<file path="src/rtl/mem_access_ctrl.sv">
// rtl/mem_access_ctrl.sv - MEM-stage data-memory req/ack access controller
// Optional ack timeout with sticky bus_error enabled by `define MEM_ACCESS_TIMEOUT_EN.
module mem_access_ctrl #(
    parameter int TIMEOUT_W = 8
) (
    input  logic        clk,
    input  logic        rst,
    input  logic [2:0]  M_in,
    input  logic [31:0] addr_in,
    input  logic [31:0] wdata_in,
    output logic        mem_req,
    output logic        mem_we,
    output logic [31:0] mem_addr,
    output logic [31:0] mem_wdata,
    output logic [3:0]  mem_be,
    input  logic [31:0] mem_rdata,
    input  logic        mem_ack,
    output logic [31:0] rdata_out,
    output logic        stall,
    output logic        bus_error
);

    typedef enum logic [1:0] {IDLE, REQ, DONE} state_t;

    state_t      state_q, state_d;
    logic        mem_req_q, mem_req_d;
    logic        mem_we_q, mem_we_d;
    logic [31:0] mem_addr_q, mem_addr_d;
    logic [31:0] mem_wdata_q, mem_wdata_d;
    logic [3:0]  mem_be_q, mem_be_d;
    logic [31:0] rdata_q, rdata_d;
    logic        is_read_q, is_read_d;
    logic        byte_q, byte_d;
    logic [1:0]  off_q, off_d;
    logic        op;
    logic [31:0] load_aligned;

`ifdef MEM_ACCESS_TIMEOUT_EN
    // Fire on the cycle the counter would step onto all-ones: 2^W-1 REQ cycles total.
    localparam logic [TIMEOUT_W-1:0] CNT_LAST = TIMEOUT_W'((2 ** TIMEOUT_W) - 2);
    logic [TIMEOUT_W-1:0] cnt_q, cnt_d;
    logic                 bus_error_q, bus_error_d;
`endif

    assign op = M_in[0] | M_in[1];

    always_comb begin
        load_aligned = mem_rdata;
        if (byte_q) begin
            case (off_q)
                2'd0:    load_aligned = {24'h0, mem_rdata[7:0]};
                2'd1:    load_aligned = {24'h0, mem_rdata[15:8]};
                2'd2:    load_aligned = {24'h0, mem_rdata[23:16]};
                default: load_aligned = {24'h0, mem_rdata[31:24]};
            endcase
        end
    end

    always_comb begin
        state_d     = state_q;
        mem_req_d   = mem_req_q;
        mem_we_d    = mem_we_q;
        mem_addr_d  = mem_addr_q;
        mem_wdata_d = mem_wdata_q;
        mem_be_d    = mem_be_q;
        rdata_d     = rdata_q;
        is_read_d   = is_read_q;
        byte_d      = byte_q;
        off_d       = off_q;
`ifdef MEM_ACCESS_TIMEOUT_EN
        cnt_d       = cnt_q;
        bus_error_d = bus_error_q;
`endif
        case (state_q)
            IDLE: begin
                if (op) begin
                    state_d     = REQ;
                    mem_req_d   = 1'b1;
                    mem_we_d    = M_in[0];
                    mem_addr_d  = {addr_in[31:2], 2'b00};
                    mem_be_d    = M_in[2] ? (4'b0001 << addr_in[1:0]) : 4'b1111;
                    mem_wdata_d = M_in[2] ? {4{wdata_in[7:0]}} : wdata_in;
                    // A write wins when both MemRead and MemWrite are set.
                    is_read_d   = M_in[1] & ~M_in[0];
                    byte_d      = M_in[2];
                    off_d       = addr_in[1:0];
`ifdef MEM_ACCESS_TIMEOUT_EN
                    cnt_d       = '0;
`endif
                end
            end
            REQ: begin
                if (mem_ack) begin
                    mem_req_d = 1'b0;
                    state_d   = DONE;
                    if (is_read_q) begin
                        rdata_d = load_aligned;
                    end
                end
`ifdef MEM_ACCESS_TIMEOUT_EN
                else if (cnt_q == CNT_LAST) begin
                    mem_req_d   = 1'b0;
                    bus_error_d = 1'b1;
                    state_d     = DONE;
                    if (is_read_q) begin
                        rdata_d = 32'h0;
                    end
                end else begin
                    cnt_d = cnt_q + TIMEOUT_W'(1);
                end
`endif
            end
            DONE:    state_d = IDLE;
            default: state_d = IDLE;
        endcase
    end

    always_ff @(posedge clk or posedge rst) begin
        if (rst) begin
            state_q     <= IDLE;
            mem_req_q   <= 1'b0;
            mem_we_q    <= 1'b0;
            mem_addr_q  <= 32'h0;
            mem_wdata_q <= 32'h0;
            mem_be_q    <= 4'h0;
            rdata_q     <= 32'h0;
            is_read_q   <= 1'b0;
            byte_q      <= 1'b0;
            off_q       <= 2'd0;
`ifdef MEM_ACCESS_TIMEOUT_EN
            cnt_q       <= '0;
            bus_error_q <= 1'b0;
`endif
        end else begin
            state_q     <= state_d;
            mem_req_q   <= mem_req_d;
            mem_we_q    <= mem_we_d;
            mem_addr_q  <= mem_addr_d;
            mem_wdata_q <= mem_wdata_d;
            mem_be_q    <= mem_be_d;
            rdata_q     <= rdata_d;
            is_read_q   <= is_read_d;
            byte_q      <= byte_d;
            off_q       <= off_d;
`ifdef MEM_ACCESS_TIMEOUT_EN
            cnt_q       <= cnt_d;
            bus_error_q <= bus_error_d;
`endif
        end
    end

    assign stall     = ((state_q == IDLE) & op) | (state_q == REQ);
    assign mem_req   = mem_req_q;
    assign mem_we    = mem_we_q;
    assign mem_addr  = mem_addr_q;
    assign mem_wdata = mem_wdata_q;
    assign mem_be    = mem_be_q;
    assign rdata_out = rdata_q;
`ifdef MEM_ACCESS_TIMEOUT_EN
    assign bus_error = bus_error_q;
`else
    assign bus_error = 1'b0;
`endif

endmodule

</file>
<file path="config.mk">
export PLATFORM = ihp-sg13g2
export DESIGN_NAME = mem_access_ctrl
export DESIGN_NICKNAME = d
export VERILOG_FILES = /design/src/rtl/mem_access_ctrl.sv
export SDC_FILE = /design/constraint.sdc
export NUM_CORES = 1
export LEC_CHECK = 0
export BUFFER_PORTS_ARGS = -buffer_cell sg13g2_buf_4
export CAP_MARGIN = 0
export CORE_UTILIZATION = 45
export DETAILED_ROUTE_END_ITERATION = 10
export GPL_TIMING_DRIVEN = 0
export PLACE_DENSITY = 0.78
export SLEW_MARGIN = 15
export SYNTH_ARGS = -nofsm -noshare
export SYNTH_HDL_FRONTEND = slang
export SYNTH_SLANG_ARGS = --single-unit
</file>
<file path="constraint.sdc">
create_clock -name clk -period 2.5 [get_ports clk]
set_input_delay 0.5 -clock clk [delete_from_list [all_inputs] [get_ports clk]]
set_output_delay 0.5 -clock clk [all_outputs]
set_load 0.01 [all_outputs]
</file>
==> results.cfg, run 1 <==
[run_status]
outcome = finished, violations left
violations = fanout limit

[synth]
synth_compound_area_share_pct = 13.7
syn_area_per_cell_sq_um = 20.0
netlist_instances = 428
synth-xor-area-share_pct = 0
synth_mux_area_share_pct = 9.09
synth_area_sq_mm = 0.00858
ys_seq_elements = 106
synthSimpleGateAreaFrac_pct = 10.6
synthDistinctLibCells = 23
synth_comb_area_leader = compound AO/OA/AOI/OAI gates
ys_seq_area_share_pct = 60.5
ys_warn_count = 1

[sta]
rsz0062_at_grt = false
min_period_over_period_pct = 83.6
max-slew-margin-rel_pct = 88.7
drv_fanout = 1
finalHoldViolations = 0
drv_slew = 0
fmax_mhz = 478
finalSetupViolations = 0
min_period_ns = 2.09
fin_skew_ns = 0.00298
setup_tns_ns = 0
fin_hold_ws_ns = 0.287
worstMarginPinSlew_ns = 0.283

[cells_and_area]
drive_gt1_share_pct = 36.0
diodes = 0
area_delta_synth_final_pct = 43.3
finalInstanceArea_sq_mm = 0.0123
final_cell_mix = buf_4 (205), dfrbpq_1 (106), a21oi_1 (70)
mostFrequentLayoutCell = buf_4
nets = 800
fillers = 881

[detailed_routing]
dr_total_vias = 3975
drtAntennaViolNets = 0
drc = 0
wire_per_inst_um = 30.6
wl_metal3_um = 10200
drt-total-wl_um = 21500
initialDrtViolationCount = 205
routed-wl-metal4_um = 382
via_per_inst = 5.66
drt_pass1_iterations = 4
metal2_length_um = 10900

[clocking]
cts.path.max_buffers = 2
hold_buffers = 0
cts_setup_buffers = 0
ctsResizeCount = 0
cts-root-buf = buf_4
cts.sinks = 106
cts_buffers = 17
clk_pin_slew_ns = 0.04
insertion_delay_ns = 0.34
cts_max_level = 4
cts_tree = built

[floorplan]
top_level_ports = 206
start_util_pct = 45.8
coreArea_sq_mm = 0.0187
die_h_um = 173
dieArea_sq_mm = 0.0300
die_x_um = 173
fp-row-count = 36
tapCellCount = 0

[global_route]
grt_first_pass_wirelength_um = 32200
grt_start_max_net_pins = 17
track_usage_pct = 9.68
grt_overflow = 0
antenna_found_initial = 0
grt_pass1_vias = 4284

[worst_setup_path]
cp-end-kind = output port
path_max_fanout = 8
cp.arrival_ns = 1.59
cp-start-kind = flop
crit_required_ns = 2.00
critPathKind = flop to output port

[place]
gp_congestion = 0.601
io_buffer_count = 202
dp_hpwl_um = 18100
placed_cell_area_sq_mm = 0.0119

[pwr]
total_leakage_power_uw = 0.518
ir_worst_vdd_uv = 8320
p_per_area_mw_per_mm2 = 576

[worst_hold_path]
hold_path_class = flop to flop

[flow_run]
cap_violations = 0
## synth_stat cells
| cell | instances | area share (%) |
|---|---|---|
| nor2b_1 | 8 | 0.85 |
| a22oi_1 | 8 | 1.0 |
| nor2b_2 | 2 | 0.30 |
| nor2_1 | 26 | 2.2 |
| nor2_2 | 1 | 0.13 |
| buf_1 | 9 | 0.76 |
| a21oi_2 | 4 | 0.68 |
| o21ai_1 | 31 | 3.3 |
| buf_2 | 13 | 1.4 |
| nand2b_1 | 34 | 3.6 |
| a21oi_1 | 70 | 7.4 |
| inv_1 | 11 | 0.70 |
| nand2_1 | 28 | 2.4 |
| buf_8 | 10 | 2.7 |
| nand3_1 | 1 | 0.11 |
| mux2_1 | 43 | 9.1 |
| inv_2 | 1 | 0.085 |
| or2_1 | 1 | 0.11 |
| buf_4 | 2 | 0.34 |
| tielo | 1 | 0.085 |
| and2_1 | 9 | 0.95 |
| dfrbpq_1 | 106 | 61 |
| a21o_1 | 9 | 1.3 |
## metal layers
metal | global-route usage (%) | share of wire, % | vias up
Metal1 | - | - | 2079
Metal2 | 23.2 | 51 | 1823
Metal3 | 16.2 | 48 | 73
Metal4 | 0.0599 | 1.8 | 0
Metal5 | 0 | 0 | -
## flip-flops by register name, indices dropped and copies added (netlist names)
register and cells:
state_q 2, is_read_q 1, mem_we 1, mem_addr 30, mem_be 4, byte_q 1, mem_req 1, off_q 2
rdata_out 32, mem_wdata 32
## stage by stage
step	total power [uW]	setup slack (ns)	cells	util, %
2_1_floorplan	4820	0.864	430	-
3_3_place_gp	6090	0.462	632	61.5
3_5_place_dp	6230	0.444	679	63.3
4_1_cts	7140	0.379	702	65.6
5_1_grt	7420	0.267	702	65.6
6_report	7080	0.410	702	65.6
## critical path, cell delays in order, from the launching register on
cell,delay [ns]
dfrbpq_1,0.19
nor2_2,0.06
nor2b_2,0.14
buf_8,0.09
buf_1,0.21
buf_2,0.15
buf_1,0.18
or2_1,0.13
buf_4,0.09
## cells by family after synthesis
| logic type | Yosys count |
|---|---|
| and+or+nand+nor | 110 |
| other | 1 |
| AOI/OAI and AO/OA | 122 |
| DFF | 106 |
| muxes | 43 |
| buffers and inverters | 46 |
## power breakdown
part	switching [uW]	total, uW	internal (uW)
registers	278	3630	3350
logic	1080	2560	1480
clock network	403	894	491
total	1760	7080	5330
## final timing paths
check / from / endpoint / slack [ns] / cells past startpoint
max in group asynchronous: rst / mem_wdata[10] / 1.29 / 6
min: rdata_out[23] / rdata_out[23] / 0.29 / 2
max reg2reg: state_q[1] / mem_addr[2] / 1.10 / 7
max: state_q[1] / stall / 0.41 / 8
min reg2reg: rdata_out[23] / rdata_out[23] / 0.29 / 2
min in group asynchronous: rst / rdata_out[24] / 0.65 / 4
## area by class of cell
cell class	count	area [sq um]	area share, %
flip-flops and latches	106	5190	42.2
repair buffers	249	3270	26.6
multi-input cells	275	2860	23.3
plain buffers	34	448	3.65
clock buffers	17	392	3.19
inverters	12	68.9	0.561
clock inverters	6	32.7	0.266
tie cells	3	21.8	0.177
No activity file was read; power rests on OpenSTA's default activity.
==> inputs of run 2 (changes only) <==
--- a/config.mk
+++ b/config.mk
@@ -5,12 +5,13 @@
 export SDC_FILE = /design/constraint.sdc
 export NUM_CORES = 1
 export LEC_CHECK = 0
+export ABC_AREA = 1
 export BUFFER_PORTS_ARGS = -buffer_cell sg13g2_buf_4
 export CAP_MARGIN = 0
-export CORE_UTILIZATION = 45
+export CORE_UTILIZATION = 50
 export DETAILED_ROUTE_END_ITERATION = 10
 export GPL_TIMING_DRIVEN = 0
-export PLACE_DENSITY = 0.78
+export PLACE_DENSITY = 0.82
 export SLEW_MARGIN = 15
 export SYNTH_ARGS = -nofsm -noshare
 export SYNTH_HDL_FRONTEND = slang
==> constraint.sdc (replaced) <==
create_clock -name clk -period 2.1 [get_ports clk]
set_input_delay 0.42 -clock clk [delete_from_list [all_inputs] [get_ports clk]]
set_output_delay 0.42 -clock clk [all_outputs]
set_load 0.01 [all_outputs]
==> results.cfg, run 2 <==
[detailed_routing]
routed.top_layer = Metal5
initialDrtViolationCount = 237
wire_per_inst_um = 29.4
drt_pass1_iterations = 4
drc = 0
dr_total_vias = 4013
metal2_length_um = 11100
via_per_inst = 5.64
wl_metal3_um = 9070
drt-total-wl_um = 20900
routed-wl-metal4_um = 688
drtAntennaViolNets = 0

[worst_setup_path]
slowest_stage = buf_1
reg2reg_to = rdata_out[22]
cp.arrival_ns = 1.28
path_max_fanout = 8
r2r-start = state_q[1]
critPathKind = input port to output port
slowest_delay_ns = 0.16
crit_required_ns = 1.68
crit_top_cell = buf_4
cp-end-kind = output port
cp_cell_sequence = buf_4 > inv_1 > nand2b_1 > nand2_1 > buf_4 > buf_8 > buf_8 > buf_1 > nand2_1 > buf_4
cp-start-kind = input port
reg2reg_depth = 8
rrSetupSlack_ns = 0.80

[floorplan]
coreArea_sq_mm = 0.0168
top_level_ports = 206
fp-row-count = 34
dieArea_sq_mm = 0.0278
die_x_um = 167
tapCellCount = 0
start_util_pct = 51.5
die_h_um = 167

[worst_hold_path]
whs_path_depth = 2
hold_end = is_read_q
min_from = M_in[0]
hold_path_class = input port to flop

[global_route]
antenna_found_initial = 0
grt_first_pass_wirelength_um = 32100
grt_start_max_net_pins = 17
track_usage_pct = 10.4
grt_pass1_vias = 4421
grt_overflow = 0

[sta]
fmax_mhz = 587
setup_tns_ns = 0
min_period_ns = 1.70
finalHoldViolations = 0
rsz0062_at_grt = false
max-slew-margin-rel_pct = 89.1
drv_fanout = 1
min_period_over_period_pct = 81.1
finalSetupViolations = 0
fin_skew_ns = 0.0108
worstMarginPinSlew_ns = 0.275
drv_slew = 0

[clocking]
hold_buffers = 0
ctsResizeCount = 0
cts.path.max_buffers = 2
cts_buffers = 17
insertion_delay_ns = 0.34
clk_pin_slew_ns = 0.04
cts.sinks = 106
cts_tree = built
cts_max_level = 4
cts_setup_buffers = 0
cts-root-buf = buf_4

[place]
gp_congestion = 0.576
io_buffer_count = 201
dp_hpwl_um = 17500
placed_cell_area_sq_mm = 0.0119

[run_status]
violations = fanout limit
outcome = finished, violations left

[pwr]
total_leakage_power_uw = 0.395
finalPower_uw = 8550
ir_worst_vdd_uv = 8490
p_per_area_mw_per_mm2 = 692

[synth]
synth.area.top_cells = dfrbpq_1 (60%), mux2_1 (13%), nand3_1 (5.9%), o21ai_1 (5.7%), inv_1 (3.7%)
synth_top_area_share_pct = 59.9
yosys.area.top_type = dfrbpq_1
netlist_instances = 441
ys_top_cells_by_count = dfrbpq_1 (106), mux2_1 (62), inv_1 (59)
ys_seq_elements = 106
syn_area_per_cell_sq_um = 19.7
ys_seq_area_share_pct = 59.9
synth.most_common_cell = dfrbpq_1
synth_area_sq_mm = 0.00867
ys_warn_count = 1
synthDistinctLibCells = 23
synthFlopType = dfrbpq_1

[cells_and_area]
drive_gt1_share_pct = 34.7
final_core_util_pct = 73.4
mostFrequentLayoutCell = buf_4
diodes = 0
final_cell_mix = buf_4 (207), dfrbpq_1 (106), inv_1 (64)
area_delta_synth_final_pct = 42.5
fillers = 724
finalInstanceArea_sq_mm = 0.0124
nets = 810

[flow_run]
cap_violations = 0
==> run 2: changes by cell type after synthesis, moves of 4 or more <==
cell,change
nand2b_1,-33
a22oi_1,-4
nor2_1,-8
a21oi_1,-62
buf_2,-7
a21o_1,-8
mux2_1,+19
inv_1,+48
o21ai_1,+23
and2_1,-9
nand3_1,+55
==> run 2: critical path: cells and delay by family <==
kind | cells | cell delay (ns)
buf+inv | 7 | 0.66
simple gates | 3 | 0.19
==> run 2: cells by family (layout without fill, tap and decap cells) <==
| family | count (synthesis) | after routing | synth area share, % |
|---|---|---|---|
| AOI/OAI and AO/OA | 68 | 68 | 7.30 |
| other | 1 | 3 | 0.0837 |
| DFF | 106 | 106 | 59.9 |
| muxes | 62 | 62 | 13.0 |
| and+or+nand+nor | 113 | 113 | 11.1 |
| buffers and inverters | 91 | 360 | 8.62 |
==> run 2: worst max path at each step <==
stage / startpoint / to / slack, ns / depth (start not counted)
3_5_place_dp: M_in[0] / stall / 0.39 / 10
3_3_place_gp: rst / mem_addr[18] / 0.16 / 2
4_1_cts: state_q[0] / stall / 0.38 / 8
5_1_grt: state_q[0] / stall / 0.29 / 8
2_1_floorplan: rst / byte_q / 0.54 / 1
6_report: M_in[0] / stall / 0.40 / 10
==> run 2: per-layer routing <==
layer | vias up | GRT usage [%]
Metal2 | 1846 | 26.7
Metal5 | - | 0
Metal3 | 85 | 15.7
Metal4 | 3 | 0.310
Metal1 | 2079 | -
==> run 2: final cells by class <==
type | count | area (sq um) | area share, %
tie | 3 | 21.8 | 0.176
sequential | 106 | 5190 | 42.0
timing repair buffer | 246 | 3240 | 26.3
buffer | 29 | 405 | 3.28
multi-input combinational | 243 | 2720 | 22.0
inverter | 62 | 345 | 2.79
clock inverter | 6 | 32.7 | 0.264
clock buffer | 17 | 392 | 3.17
==> run 2: per-stage QoR <==
step           setup slack (ns)  hold slack, ns  cells
3_5_place_dp              0.393           0.296    689
3_3_place_gp              0.157           0.282    644
2_1_floorplan             0.544           0.286    443
5_1_grt                   0.285           0.215    712
6_report                  0.398           0.250    712
4_1_cts                   0.381           0.234    712
==> run 2: where the power goes <==
part	total [uW]	switching (uW)	internal [uW]
Sequential	4410	345	4070
Combinational	3070	1260	1800
Clock	1070	486	583
Total	8550	2090	6460
==> inputs of run 3 (changes only) <==
--- a/config.mk
+++ b/config.mk
@@ -5,7 +5,7 @@
 export SDC_FILE = /design/constraint.sdc
 export NUM_CORES = 1
 export LEC_CHECK = 0
-export ABC_AREA = 1
+export ABC_AREA = 0
 export BUFFER_PORTS_ARGS = -buffer_cell sg13g2_buf_4
 export CAP_MARGIN = 0
 export CORE_UTILIZATION = 50
==> constraint.sdc (replaced) <==
create_clock -name clk -period 1.7 [get_ports clk]
set_input_delay 0.34 -clock clk [delete_from_list [all_inputs] [get_ports clk]]
set_output_delay 0.34 -clock clk [all_outputs]
set_load 0.01 [all_outputs]
==> results.cfg, run 3 (same netlist as run 1, synthesis figures left out) <==
[worst_setup_path]
path_max_fanout = 8
crit_top_cell = buf_8
slowest_delay_ns = 0.19
cp_top_family = buffers and inverters
critPathKind = flop to output port
r2r-start = state_q[0]
slowest_stage = dfrbpq_1
crit_start = state_q[0]
rrSetupSlack_ns = 0.34
cp-start-kind = flop
reg2reg_depth = 8
cp_cell_sequence = nor2_2 > nor2b_2 > buf_8 > buf_8 > buf_8 > buf_8 > or2_1 > buf_4
cp.arrival_ns = 1.22
reg2reg_to = rdata_out[31]
crit_required_ns = 1.36
critPathBufInv = 5
cp.depth = 8
cp-end-kind = output port

[place]
placed_cell_area_sq_mm = 0.0119
gp_congestion = 0.595
io_buffer_count = 202
dp_hpwl_um = 18200
pre_cts_ws_ns = -0.0610

[global_route]
grt_start_max_net_pins = 17
grt_first_pass_wirelength_um = 32600
grt_pass1_vias = 4351
track_usage_pct = 10.6
grt_overflow = 0
antenna_found_initial = 0

[pwr]
total_leakage_power_uw = 0.394
ir_worst_vdd_uv = 7250
finalPower_uw = 10500
p_per_area_mw_per_mm2 = 849

[sta]
drv_fanout = 1
min_period_over_period_pct = 91.8
fmax_mhz = 641
finalSetupViolations = 0
worstMarginPinSlew_ns = 0.294
drv_slew = 0
fin_skew_ns = 0.00364
worst_slack_ns = 0.139
max-slew-margin-rel_pct = 88.3
min_period_ns = 1.56
rsz0062_at_grt = false
finalHoldViolations = 0

[cells_and_area]
mostFrequentLayoutCell = buf_4
final_cell_mix = buf_4 (205), dfrbpq_1 (106), a21oi_1 (70)
area_delta_synth_final_pct = 43.9
finalInstanceArea_sq_mm = 0.0123
diodes = 0
nets = 801
drive_gt1_share_pct = 36.3

[clocking]
cts_tree = built
cts.path.max_buffers = 2
cts_buffers = 17
cts.sinks = 106
clk_pin_slew_ns = 0.04
insertion_delay_ns = 0.33
cts_max_level = 4
cts-root-buf = buf_4

[run_status]
outcome = finished, violations left
violations = fanout limit

[detailed_routing]
drc = 0
initialDrtViolationCount = 201
drtAntennaViolNets = 0
drt-total-wl_um = 21600
via_per_inst = 5.70
dr_total_vias = 4006
wire_per_inst_um = 30.7
drt_pass1_iterations = 4

[floorplan]
fp-row-count = 34
start_util_pct = 51.1
die_x_um = 166
dieArea_sq_mm = 0.0276
die_h_um = 166
coreArea_sq_mm = 0.0168
top_level_ports = 206
tapCellCount = 0

[worst_hold_path]
min_from = mem_ack
hold_end = state_q[1]
whs_path_depth = 2
hold_path_class = input port to flop

[flow_run]
cap_violations = 0
-- run 3: cell count changes in the layout (fill, tap and decap cells not counted), moves of 6 or more --
| cell | delta |
|---|---|
| a21o_1 | +8 |
| a21oi_1 | +62 |
| and2_1 | +9 |
| buf_2 | +6 |
| inv_1 | -48 |
| mux2_1 | -19 |
| nand2b_1 | +33 |
| nand3_1 | -55 |
| nor2_1 | +8 |
| o21ai_1 | -23 |
-- run 3: metal layers --
layer / global-route usage (%) / part of all wire [%] / wire [um] / vias up
Metal5: 0 / 0 / 0 / -
Metal4: 0.0986 / 2.4 / 514 / 0
Metal3: 17.5 / 47 / 10200 / 77
Metal2: 25.5 / 50 / 10900 / 1854
Metal1: - / - / - / 2075
-- run 3: metrics by stage --
| stage | setup TNS (ns) | cells | hold slack (ns) | util, % |
|---|---|---|---|---|
| final | 0 | 703 | 0.172 | 73.6 |
| after CTS | 0 | 703 | 0.161 | 73.4 |
| after global placement | -16.04 | 632 | 0.275 | 68.7 |
| after global routing | 0 | 703 | 0.155 | 73.6 |
| after detailed placement | -0.0610 | 679 | 0.281 | 70.7 |
| after floorplan | 0 | 430 | 0.263 | - |
-- run 3: layout make-up --
class	count	area (sq um)
flip-flops and latches	106	5190
fillers	716	4430
repair buffers	250	3310
multi-input cells	275	2860
plain buffers	34	463
clock buffers	17	392
inverters	12	68.9
clock inverters	6	32.7
tie cells	3	21.8
-- run 3: repair_timing --
action | 4_1_cts | 5_1_grt
resized for setup | 4 | 3
setup buffers | 1 | 0
endpoints found under the setup margin | 1 | 1
pin swaps | 0 | 0
hold buffers | 0 | 0
-- run 3: how the worst max path moves through the flow --
stage                    to  slack, ns
2_1_floorplan        byte_q       0.22
3_3_place_gp   mem_addr[11]      -0.18
3_5_place_dp          stall      -0.06
4_1_cts               stall     0.0008
5_1_grt               stall       0.04
6_report              stall       0.14
-- run 3: worst register-to-register path: stages (launching register included) --
cell      delay, ns
dfrbpq_1       0.19
nor2b_2        0.10
nand3_1        0.05
buf_4          0.10
buf_1          0.26
buf_8          0.15
buf_1          0.20
nand2_1        0.12
o21ai_1        0.06
-- run 3: power breakdown --
| group | internal (uW) | switching [uW] |
|---|---|---|
| Sequential | 4930 | 413 |
| Combinational | 2230 | 1600 |
| Clock | 721 | 588 |
